**src/rtl/ex_mem_skid.sv**
```systemverilog
// EX->MEM pipeline register with a two-entry skid buffer and a registered in_ready.
// Also emits a one-cycle branch redirect pulse when a taken branch is accepted.
module ex_mem_skid #(
    parameter int unsigned DATA_WIDTH     = 32,
    parameter int unsigned REG_ADDR_WIDTH = 5
) (
    input  logic                      clk,
    input  logic                      rst_n,

    input  logic                      in_valid,
    output logic                      in_ready,
    input  logic [DATA_WIDTH-1:0]     alu_out,
    input  logic                      eq,
    input  logic [DATA_WIDTH-1:0]     wdata,
    input  logic [REG_ADDR_WIDTH-1:0] rd,
    input  logic                      reg_write,
    input  logic                      mem_write,
    input  logic [1:0]                result_src,
    input  logic                      branch,
    input  logic [DATA_WIDTH-1:0]     br_target,

    output logic                      out_valid,
    input  logic                      out_ready,
    output logic [DATA_WIDTH-1:0]     out_alu_out,
    output logic                      out_eq,
    output logic [DATA_WIDTH-1:0]     out_wdata,
    output logic [REG_ADDR_WIDTH-1:0] out_rd,
    output logic                      out_reg_write,
    output logic                      out_mem_write,
    output logic [1:0]                out_result_src,
    output logic                      out_branch,
    output logic [DATA_WIDTH-1:0]     out_br_target,

    input  logic                      flush,
    output logic                      br_taken,
    output logic [DATA_WIDTH-1:0]     br_pc,
    output logic [1:0]                occupancy
);

    typedef struct packed {
        logic [DATA_WIDTH-1:0]     alu_out;
        logic                      eq;
        logic [DATA_WIDTH-1:0]     wdata;
        logic [REG_ADDR_WIDTH-1:0] rd;
        logic                      reg_write;
        logic                      mem_write;
        logic [1:0]                result_src;
        logic                      branch;
        logic [DATA_WIDTH-1:0]     br_target;
    } entry_t;

    // Encoding doubles as the occupancy count.
    typedef enum logic [1:0] {
        StEmpty = 2'd0,
        StOne   = 2'd1,
        StFull  = 2'd2
    } state_e;

    state_e                state_q, state_d;
    entry_t                main_q, main_d;
    entry_t                skid_q, skid_d;
    logic                  in_ready_q, in_ready_d;
    logic                  br_taken_q, br_taken_d;
    logic [DATA_WIDTH-1:0] br_pc_q, br_pc_d;

    entry_t in_entry;
    logic   accept;
    logic   xfer;

    assign in_entry = '{
        alu_out:    alu_out,
        eq:         eq,
        wdata:      wdata,
        rd:         rd,
        reg_write:  reg_write,
        mem_write:  mem_write,
        result_src: result_src,
        branch:     branch,
        br_target:  br_target
    };

    assign accept = in_valid && in_ready_q;
    assign xfer   = (state_q != StEmpty) && out_ready;

    always_comb begin
        state_d = state_q;
        main_d  = main_q;
        skid_d  = skid_q;
        unique case (state_q)
            StEmpty: begin
                if (accept) begin
                    main_d  = in_entry;
                    state_d = StOne;
                end
            end
            StOne: begin
                if (accept && xfer) begin
                    main_d = in_entry;
                end else if (accept) begin
                    skid_d  = in_entry;
                    state_d = StFull;
                end else if (xfer) begin
                    state_d = StEmpty;
                end
            end
            StFull: begin
                if (xfer) begin
                    main_d  = skid_q;
                    state_d = StOne;
                end
            end
            default: state_d = StEmpty;
        endcase
        if (flush) begin
            state_d = StEmpty;
        end
        // Registered so in_ready never depends combinationally on out_ready.
        in_ready_d = (state_d != StFull);
        br_taken_d = accept && branch && eq && !flush;
        br_pc_d    = br_taken_d ? br_target : br_pc_q;
    end

    always_ff @(posedge clk or negedge rst_n) begin
        if (!rst_n) begin
            state_q    <= StEmpty;
            main_q     <= '0;
            skid_q     <= '0;
            in_ready_q <= 1'b1;
            br_taken_q <= 1'b0;
            br_pc_q    <= '0;
        end else begin
            state_q    <= state_d;
            main_q     <= main_d;
            skid_q     <= skid_d;
            in_ready_q <= in_ready_d;
            br_taken_q <= br_taken_d;
            br_pc_q    <= br_pc_d;
        end
    end

    assign in_ready       = in_ready_q;
    assign out_valid      = (state_q != StEmpty);
    assign occupancy      = state_q;
    assign br_taken       = br_taken_q;
    assign br_pc          = br_pc_q;
    assign out_alu_out    = main_q.alu_out;
    assign out_eq         = main_q.eq;
    assign out_wdata      = main_q.wdata;
    assign out_rd         = main_q.rd;
    assign out_reg_write  = main_q.reg_write;
    assign out_mem_write  = main_q.mem_write;
    assign out_result_src = main_q.result_src;
    assign out_branch     = main_q.branch;
    assign out_br_target  = main_q.br_target;

endmodule

```
**config.mk**
```make
export PLATFORM = asap7
export DESIGN_NAME = ex_mem_skid
export DESIGN_NICKNAME = d
export VERILOG_FILES = /design/src/rtl/ex_mem_skid.sv
export SDC_FILE = /design/constraint.sdc
export NUM_CORES = 1
export LEC_CHECK = 0
export ABC_AREA = 1
export BUFFER_PORTS_ARGS = -buffer_cell BUFx4_ASAP7_75t_R
export CAP_MARGIN = 5
export CORE_UTILIZATION = 30
export CORNER = BC
export DETAILED_ROUTE_END_ITERATION = 10
export GPL_TIMING_DRIVEN = 1
export PLACE_DENSITY = 0.61
export REMOVE_ABC_BUFFERS = 1
export SLEW_MARGIN = 25
export SYNTH_ARGS = -nofsm -noshare
export SYNTH_HDL_FRONTEND = slang
export SYNTH_SLANG_ARGS = --single-unit
export TNS_END_PERCENT = 30
```
**constraint.sdc**
```tcl
# times in ps, capacitances in fF
create_clock -name clk -period 190 [get_ports clk]
set_clock_uncertainty 15 [all_clocks]
set_input_delay 9.5 -clock clk [delete_from_list [all_inputs] [get_ports clk]]
set_output_delay 9.5 -clock clk [all_outputs]
set_load 1 [all_outputs]
```
# Yosys cells after proc, flatten, opt, wreduce, memory -nomap -nowiden
# Cells that the tools add are included.
dict set report word_totals {
  reg_bits 250
  out_inout_bits 144
}
dict set report classes {
  n_mux 11
  reduce_logical 12
  n_eq_ne 6
  bitwise_logic 1
}
# cell n
set ops {}
lappend ops {{two-way mux 107 bit} 3}
lappend ops {{case mux 107 bit (3 select lines)} 1}
lappend ops {{two-way mux 2 bit} 6}
lappend ops {{inequality test 2 bit (second input constant)} 4}
lappend ops {{logical AND 1 bit} 6}
lappend ops {{case mux 2 bit (3 select lines)} 1}
lappend ops {{AND reduction 4 bit} 1}
lappend ops {{AND reduction 3 bit} 1}
lappend ops {{nonzero test 3 bit} 1}
lappend ops {{equality test 2 x 1 -> 1 bit (second input constant)} 1}
lappend ops {{equality test 2 bit (second input constant)} 1}
lappend ops {{logical NOT 2 bit} 1}
lappend ops {{nonzero test 2 bit} 1}
lappend ops {{logical NOT 1 bit} 1}
lappend ops {{NOT 1 bit} 1}

# Logic depth before layout (Yosys ltp)
# Gate-level depths: netlist of run 1.
dict set report depth {
  word_depth 8
  depth_mapped 9
  depth_no_buf 6
}

# Worst setup path before layout of run 1
# No wires, ideal clock.
dict set report synth_timing {
  path_kind {reg2reg}
  start {register state_q[1], in the netlist occupancy[1]}
  end {register main_q, in the netlist out_rd[0]}
  slack_ps -15.4
  path_stages_with_launch 9
  arrival_time_ps 175.5
  period_less_slack_ps 205.4
  cell_sequence {DFFASRHQNx1 -> BUFx3 -> AOI21x1 -> NOR2x2 -> NAND2x2 -> BUFx3 -> BUFx3 -> NOR2x1 -> NOR2x1}
}
dict set report synth_between {
  elab_chain_len 5
}
# item line_no
set synth_rtl {}
lappend synth_rtl {{from (decl)} 59} ;# state_e state_q, state_d;
lappend synth_rtl {{from (signal assigned)} 125} ;# state_q <= StEmpty;
lappend synth_rtl {{from (signal assigned)} 132} ;# state_q <= state_d;
lappend synth_rtl {{nonzero test 2 bit} 83} ;# assign xfer = (state_q != StEmpty) && out_ready;
lappend synth_rtl {{logical AND 1 bit} 83}
lappend synth_rtl {{logical AND 1 bit} 97} ;# if (accept && xfer) begin
lappend synth_rtl {{inequality test 2 bit (no source line)} n/a}
lappend synth_rtl {{AND reduction 4 bit (no source line)} n/a}
lappend synth_rtl {{to (signal assigned)} 133} ;# main_q <= main_d;
lappend synth_rtl {{to (decl)} 60} ;# entry_t main_q, main_d;
# Several ways; a longest one is shown, not always the timed one.
# A chain may end at the register's enable or synchronous reset.

# Final worst setup path of run 1
dict set report layout_timing {
  start {register state_q[0], in the netlist occupancy[0]}
  end {register main_q, in the netlist out_br_target[27]}
}
# Same word-level chain as after synthesis.

==> flow_summary.yaml, run 1 <==
run_status:
  outcome: "complete, but fails checks"
  failed_checks: "setup timing"
timing:
  hold_viol: 0
  hold_ws_ps: 2.74
  tightest_slew_ps: 174
  fin_crit_sh_pct: 115
  max_slew_margin_pct: 45.5
  layout_min_cycle_time_ps: 219
  slew_viol_final: 0
  fmax_mhz: 4560
  setup_viol: 213
  grt_setup_unrepaired: "true"
  layout_setup_ws_ps: -29.3
pwr:
  power_leakage_nw: 175
  power_mw: 6.42
  clockPowerShare_pct: 25.0
  switchingPower_mw: 2.07
  p_comb_share_pct: 33.7
  cellPowerDensity_nw_per_um2: 20600
  p_seq_share_pct: 41.3
  ir_worst_vdd_v: 0.00882
  sw_frac_of_total_pct: 32.3
  p_int_mw: 4.34
synth:
  ys_async_sr_fraction_pct: 100
  synthFlopType: "DFFASRHQNx1"
  netlist_area_um2: 202
  synth.ff_latch_count: 250
  synth_commonest_cells: "464 x NAND2x1, 250 x DFFASRHQNx1, 250 x INVx1"
  syn_inst: 1530
  seq_area_frac_synth_pct: 46.8
  synth_top_area_share_pct: 46.8
  synth_area_leaders: "DFFASRHQNx1 47%, NAND2x1 20%, NOR2x1 9.4%"
  ys.warnings.count: 1
  synth_most_common_cell: "NAND2x1"
  synth_cell_type_count: 14
  yosys.area.top_type: "DFFASRHQNx1"
  syn_avg_cell_area_um2: 0.132
floorplan:
  core_area_um2: 665
  num_rows: 95
  die_h_um: 28.0
  die_w_um: 28.0
  top_level_ports: 256
  dieArea_um2: 782
  initial_utilization_pct: 30.4
worst_setup_path:
  setup.worst_path.end_class: "register"
  r2r_cells: 8
  worstPathCellList: "BUFx3 -> AOI21x1 -> NOR2x2 -> NAND2x2 -> BUFx12f -> BUFx12f -> NOR2x1 -> NOR2x1"
  crit_slowest_cell: "DFFASRHQNx1"
  crit_start: "occupancy[0]"
  startpoint_type: "register"
  reg2reg_slack_ps: -29
  crit_path_max_fanout: 12
  crit_arrival_ps: 253
  crit_type: "register to register"
  critical_path.endpoint: "out_br_target[27]"
  timing.rr.start: "occupancy[0]"
  r2r-end: "out_br_target[27]"
  required_ps: 223
  crit_path_max_incr_delay_ps: 48
cells_and_area:
  area_growth_pct: 53.9
  fin_nets: 2779
  n_antenna_cell: 0
  ff_latch_area_um2: 94.8
  drive_gt1_share_pct: 38.2
  multi_input_area_um2: 91.5
  fill_cells: 3099
drt:
  drtPass1Iterations: 4
  routed_via_density: 5.60
  wl_m3_um: 2540
  drt-wirelength-per-cell_um: 1.74
  first_iter_violations: 222
  ant_nets: 0
  dr_wl_m4_um: 424
  vias: 16300
  drcViolationCount: 0
  m2_length_um: 1930
  routed_wirelength_um: 5070
global_routing:
  grt_use_total_pct: 7.55
  grt.overflow.total: 0
  grt_pass1_vias: 15300
  grt_pass1_wl_um: 7850
  grt_max_degree: 40
clocking:
  cts_tree: "built"
  path_clk_slew_ps: 14
  cts_buffer_depth: 3
  htree_levels: 1
  clock_latency_ps: 68
  root_buffer: "BUFx8"
  cts_buffers: 16
  clock_sinks: 250
placement:
  gp_congestion: 0.546
  io_buffers: 255
  place_hpwl_um: 3430
hold_path:
  hold_path.class: "input port to register"
job:
  drv_cap: 0
==> registers in the layout (all words and copies together) (netlist names) <==
signal and count:
br_taken 1, out_eq 1, occupancy 2, out_result_src 2, out_br_target 32, out_mem_write 1
out_branch 1, out_rd 5, out_alu_out 32, out_reg_write 1, out_wdata 32, in_ready 1
br_pc 32, skid_q 107
==> metal layers <==
| metal | global-route usage (%) | part of all wire [%] | vias up |
|---|---|---|---|
| M7 | 0 | 0 | - |
| M6 | 0 | 0 | 0 |
| M5 | 1.62 | 3.5 | 0 |
| M4 | 2.04 | 8.4 | 152 |
| M3 | 15.9 | 50 | 721 |
| M2 | 17.2 | 38 | 8916 |
| M1 | - | - | 6529 |
==> kinds of logic after synthesis <==
kind of cell | Yosys count | share of synthesized area, %
flops | 250 | 46.8
compound gates | 250 | 14.4
other cells | 1 | 0.0216
simple gates | 688 | 29.9
buf+inv | 341 | 8.80
==> power groups by stage <==
stage,clock (mW),sequential [mW],combinational (mW)
floorplan,0,2.67,1.25
global placement,0,2.68,1.80
detailed placement,0,2.69,1.81
CTS,1.63,2.65,2.10
global route,1.69,2.67,2.28
finish,1.60,2.65,2.16
==> worst max-delay path: cells and delay by family, from the launching register on <==
kind,cells,cell delay (ps)
AND/OR/NAND/NOR,4,45
flip-flops,1,48
AO/OA/AOI/OAI,1,14
buffers and inverters,3,55
==> per-stage QoR <==
| stage | setup TNS (ps) | util [%] | instance area (um2) | std cells | setup slack [ps] |
|---|---|---|---|---|---|
| 6_report | -3931 | 46.8 | 311 | 2913 | -29.3 |
| 5_1_grt | -5448 | 46.8 | 311 | 2913 | -34.7 |
| 4_1_cts | -3081 | 45.2 | 301 | 2805 | -22.3 |
| 3_5_place_dp | -2211 | 38.1 | 253 | 2294 | -18.4 |
| 3_3_place_gp | -2044 | 38.1 | 253 | 2294 | -16.4 |
| 2_1_floorplan | -139685 | - | 206 | 1691 | -628 |
==> placed cells by master, fill, tap and decap left out, drive strengths merged, types with 108 or more instances in the layout <==
master / Yosys / final
DFFASRHQN: 250 / 250
OAI21: 141 / 141
BUF: 88 / 982
AOI21: 108 / 108
INV: 253 / 254
NOR2: 221 / 221
NAND2: 466 / 466
TIEHI: 1 / 250
==> how the worst min path moves through the flow <==
| stage | from | end | slack, ps | depth (start not counted) |
|---|---|---|---|---|
| finish | branch | skid_q[32] | 3 | 7 |
| global route | branch | skid_q[32] | 0.8 | 7 |
| detailed placement | rst_n | out_wdata[26] | 0.8 | 1 |
| global placement | rst_n | out_rd[0] | 5 | 1 |
| floorplan | rst_n | in_ready | -31 | 0 |
| CTS | rd[1] | skid_q[38] | -29 | 5 |
==> final cells by class <==
class                           count  share of cell area [%]
Sequential cell                   250                    30.4
Multi-Input combinational cell    938                    29.4
Timing Repair Buffer              958                    28.8
Inverter                          253                    3.58
Tie cell                          250                    3.51
Tap cell                          238                    2.23
Clock buffer                       24                    1.92
Clock inverter                      2                   0.126
==> what timing repair did <==
item / CTS / global route
pin swaps: 16 / 13
setup endpoints to repair: 213 / 220
gates resized for setup: 83 / 40
endpoints found under the hold margin: 500 / 60
hold buffers: 468 / 88
setup buffers: 9 / 15
cloned: 8 / 5
No activity file was read; power rests on OpenSTA's default activity.
==> run 2: changes to the inputs <==
Settings changed: BUFFER_PORTS_ARGS -buffer_cell BUFx4_ASAP7_75t_R to not set, DONT_BUFFER_PORTS set to 1, PLACE_DENSITY 0.61 to 0.58.
==> flow_summary.yaml, run 2 (synthesis results as in run 1) <==
cells_and_area:
  stdcell_area_um2: 293
  fin_nets: 2641
  n_antenna_cell: 0
  layout_common_cells: "687 x BUFx2, 441 x NAND2x1, 250 x INVx1, 250 x DFFASRHQNx1, 250 x TIEHIx1"
  layout_commonest_cell: "BUFx2"
  top_register: "skid_q"
  utilization_pct: 44.1
  largest_register_ffs: 107
  fill_cells: 2971
  drive_gt1_share_pct: 35.2
  fin_cells: 2776
  area_growth_pct: 45.0
hold_path:
  holdPathEnd: "in_ready"
  hold_path.class: "input port to register"
  hold_depth: 2
  min_from: "out_ready"
pwr:
  cellPowerDensity_nw_per_um2: 20400
  power_mw: 5.99
  power_leakage_nw: 158
  ir_worst_vdd_v: 0.00886
floorplan:
  die_h_um: 28.0
  core_area_um2: 665
  top_level_ports: 256
  num_rows: 95
  die_w_um: 28.0
  initial_utilization_pct: 30.4
  dieArea_um2: 782
worst_setup_path:
  r2r-end: "out_alu_out[15]"
  required_ps: 225
  r2r_cells: 9
  crit_arrival_ps: 242
  startpoint_type: "register"
  timing.rr.start: "occupancy[1]"
  reg2reg_slack_ps: -17
  crit_type: "register to register"
  setup.worst_path.end_class: "register"
  crit_path_max_fanout: 8
global_routing:
  grt.overflow.total: 0
  grt_pass1_wl_um: 7320
  grt_pass1_vias: 14000
  grt_max_degree: 111
  grt_use_total_pct: 7.05
drt:
  drt-wirelength-per-cell_um: 1.81
  m2_length_um: 1830
  routed.top_layer: "M5"
  wl_m3_um: 2540
  routed_wirelength_um: 5020
  first_iter_violations: 270
  ant_nets: 0
  drcViolationCount: 0
  vias: 15900
  routed_via_density: 5.73
  dr_wl_m4_um: 485
  drtPass1Iterations: 4
clocking:
  clock_latency_ps: 68
  htree_levels: 1
  path_clk_slew_ps: 14
  cts_buffers: 15
  root_buffer: "BUFx8"
  clock_sinks: 250
  cts_tree: "built"
  cts_buffer_depth: 3
run_status:
  failed_checks: "hold timing, setup timing"
  outcome: "complete, but fails checks"
timing:
  fin_crit_sh_pct: 109
  tightest_slew_ps: 309
  grt_setup_unrepaired: "true"
  fmax_mhz: 4820
  layout_setup_ws_ps: -17.4
  setup_viol: 210
  slew_viol_final: 0
  max_slew_margin_pct: 3.44
  setup_tns_ps: -1892
  hold_ws_ps: -66.4
  hold_viol: 163
  layout_min_cycle_time_ps: 207
job:
  drv_cap: 0
placement:
  postPlaceCellArea_um2: 227
  place_hpwl_um: 3290
  place_ws_ps: -14.4
  dp.cells: 2033
  io_buffers: 0
  gp_congestion: 0.545
==> run 2: report_power, final <==
part,leakage [nW],internal [mW],switching [mW]
Sequential,29.6,2.36,0.294
Combinational,123,0.769,1.00
Clock,5.78,0.826,0.736
==> run 2: routing by layer <==
layer  vias up  GRT usage (%)
M4         157           2.15
M6           0              0
M2        8645           15.7
M3         862           14.9
M5           0           1.54
M7           -              0
M1        6254              -
==> run 2: worst max path at each step <==
stage / startpoint / cells past startpoint / slack [ps] / to
floorplan: occupancy[1] / 4 / -628 / out_alu_out[0]
global placement: occupancy[1] / 7 / -12 / skid_q[1]
detailed placement: occupancy[1] / 7 / -14 / skid_q[94]
CTS: occupancy[0] / 8 / -10 / skid_q[9]
global route: occupancy[1] / 9 / -25 / out_alu_out[15]
finish: occupancy[1] / 9 / -17 / out_alu_out[15]
==> run 2: layout make-up <==
class	count	area (um2)	area share, %
clock inverters	5	0.481	0.164
inverters	253	11.1	3.79
repair buffers	821	71.7	24.5
multi-input cells	938	91.9	31.3
flip-flops and latches	250	94.8	32.3
well taps	238	6.94	2.37
clock buffers	21	5.50	1.87
tie cells	250	10.9	3.73
==> run 2: timing repair <==
action,CTS,global route
pin swaps,17,22
setup buffers,5,9
gates cloned,9,7
setup endpoints to repair,229,241
hold endpoints to repair,500,230
gates resized for setup,53,60
hold buffers,416,269
==> run 2: worst max-delay path: stages, from the launching register on <==
cell and delay, ps:
DFFASRHQNx1 47, BUFx3 19, BUFx6f 13, NOR2x2 10
BUFx12f 15, BUFx12f 20, NAND2x1 8, NAND2x1 10
NOR2x1 10, NOR2x1 8
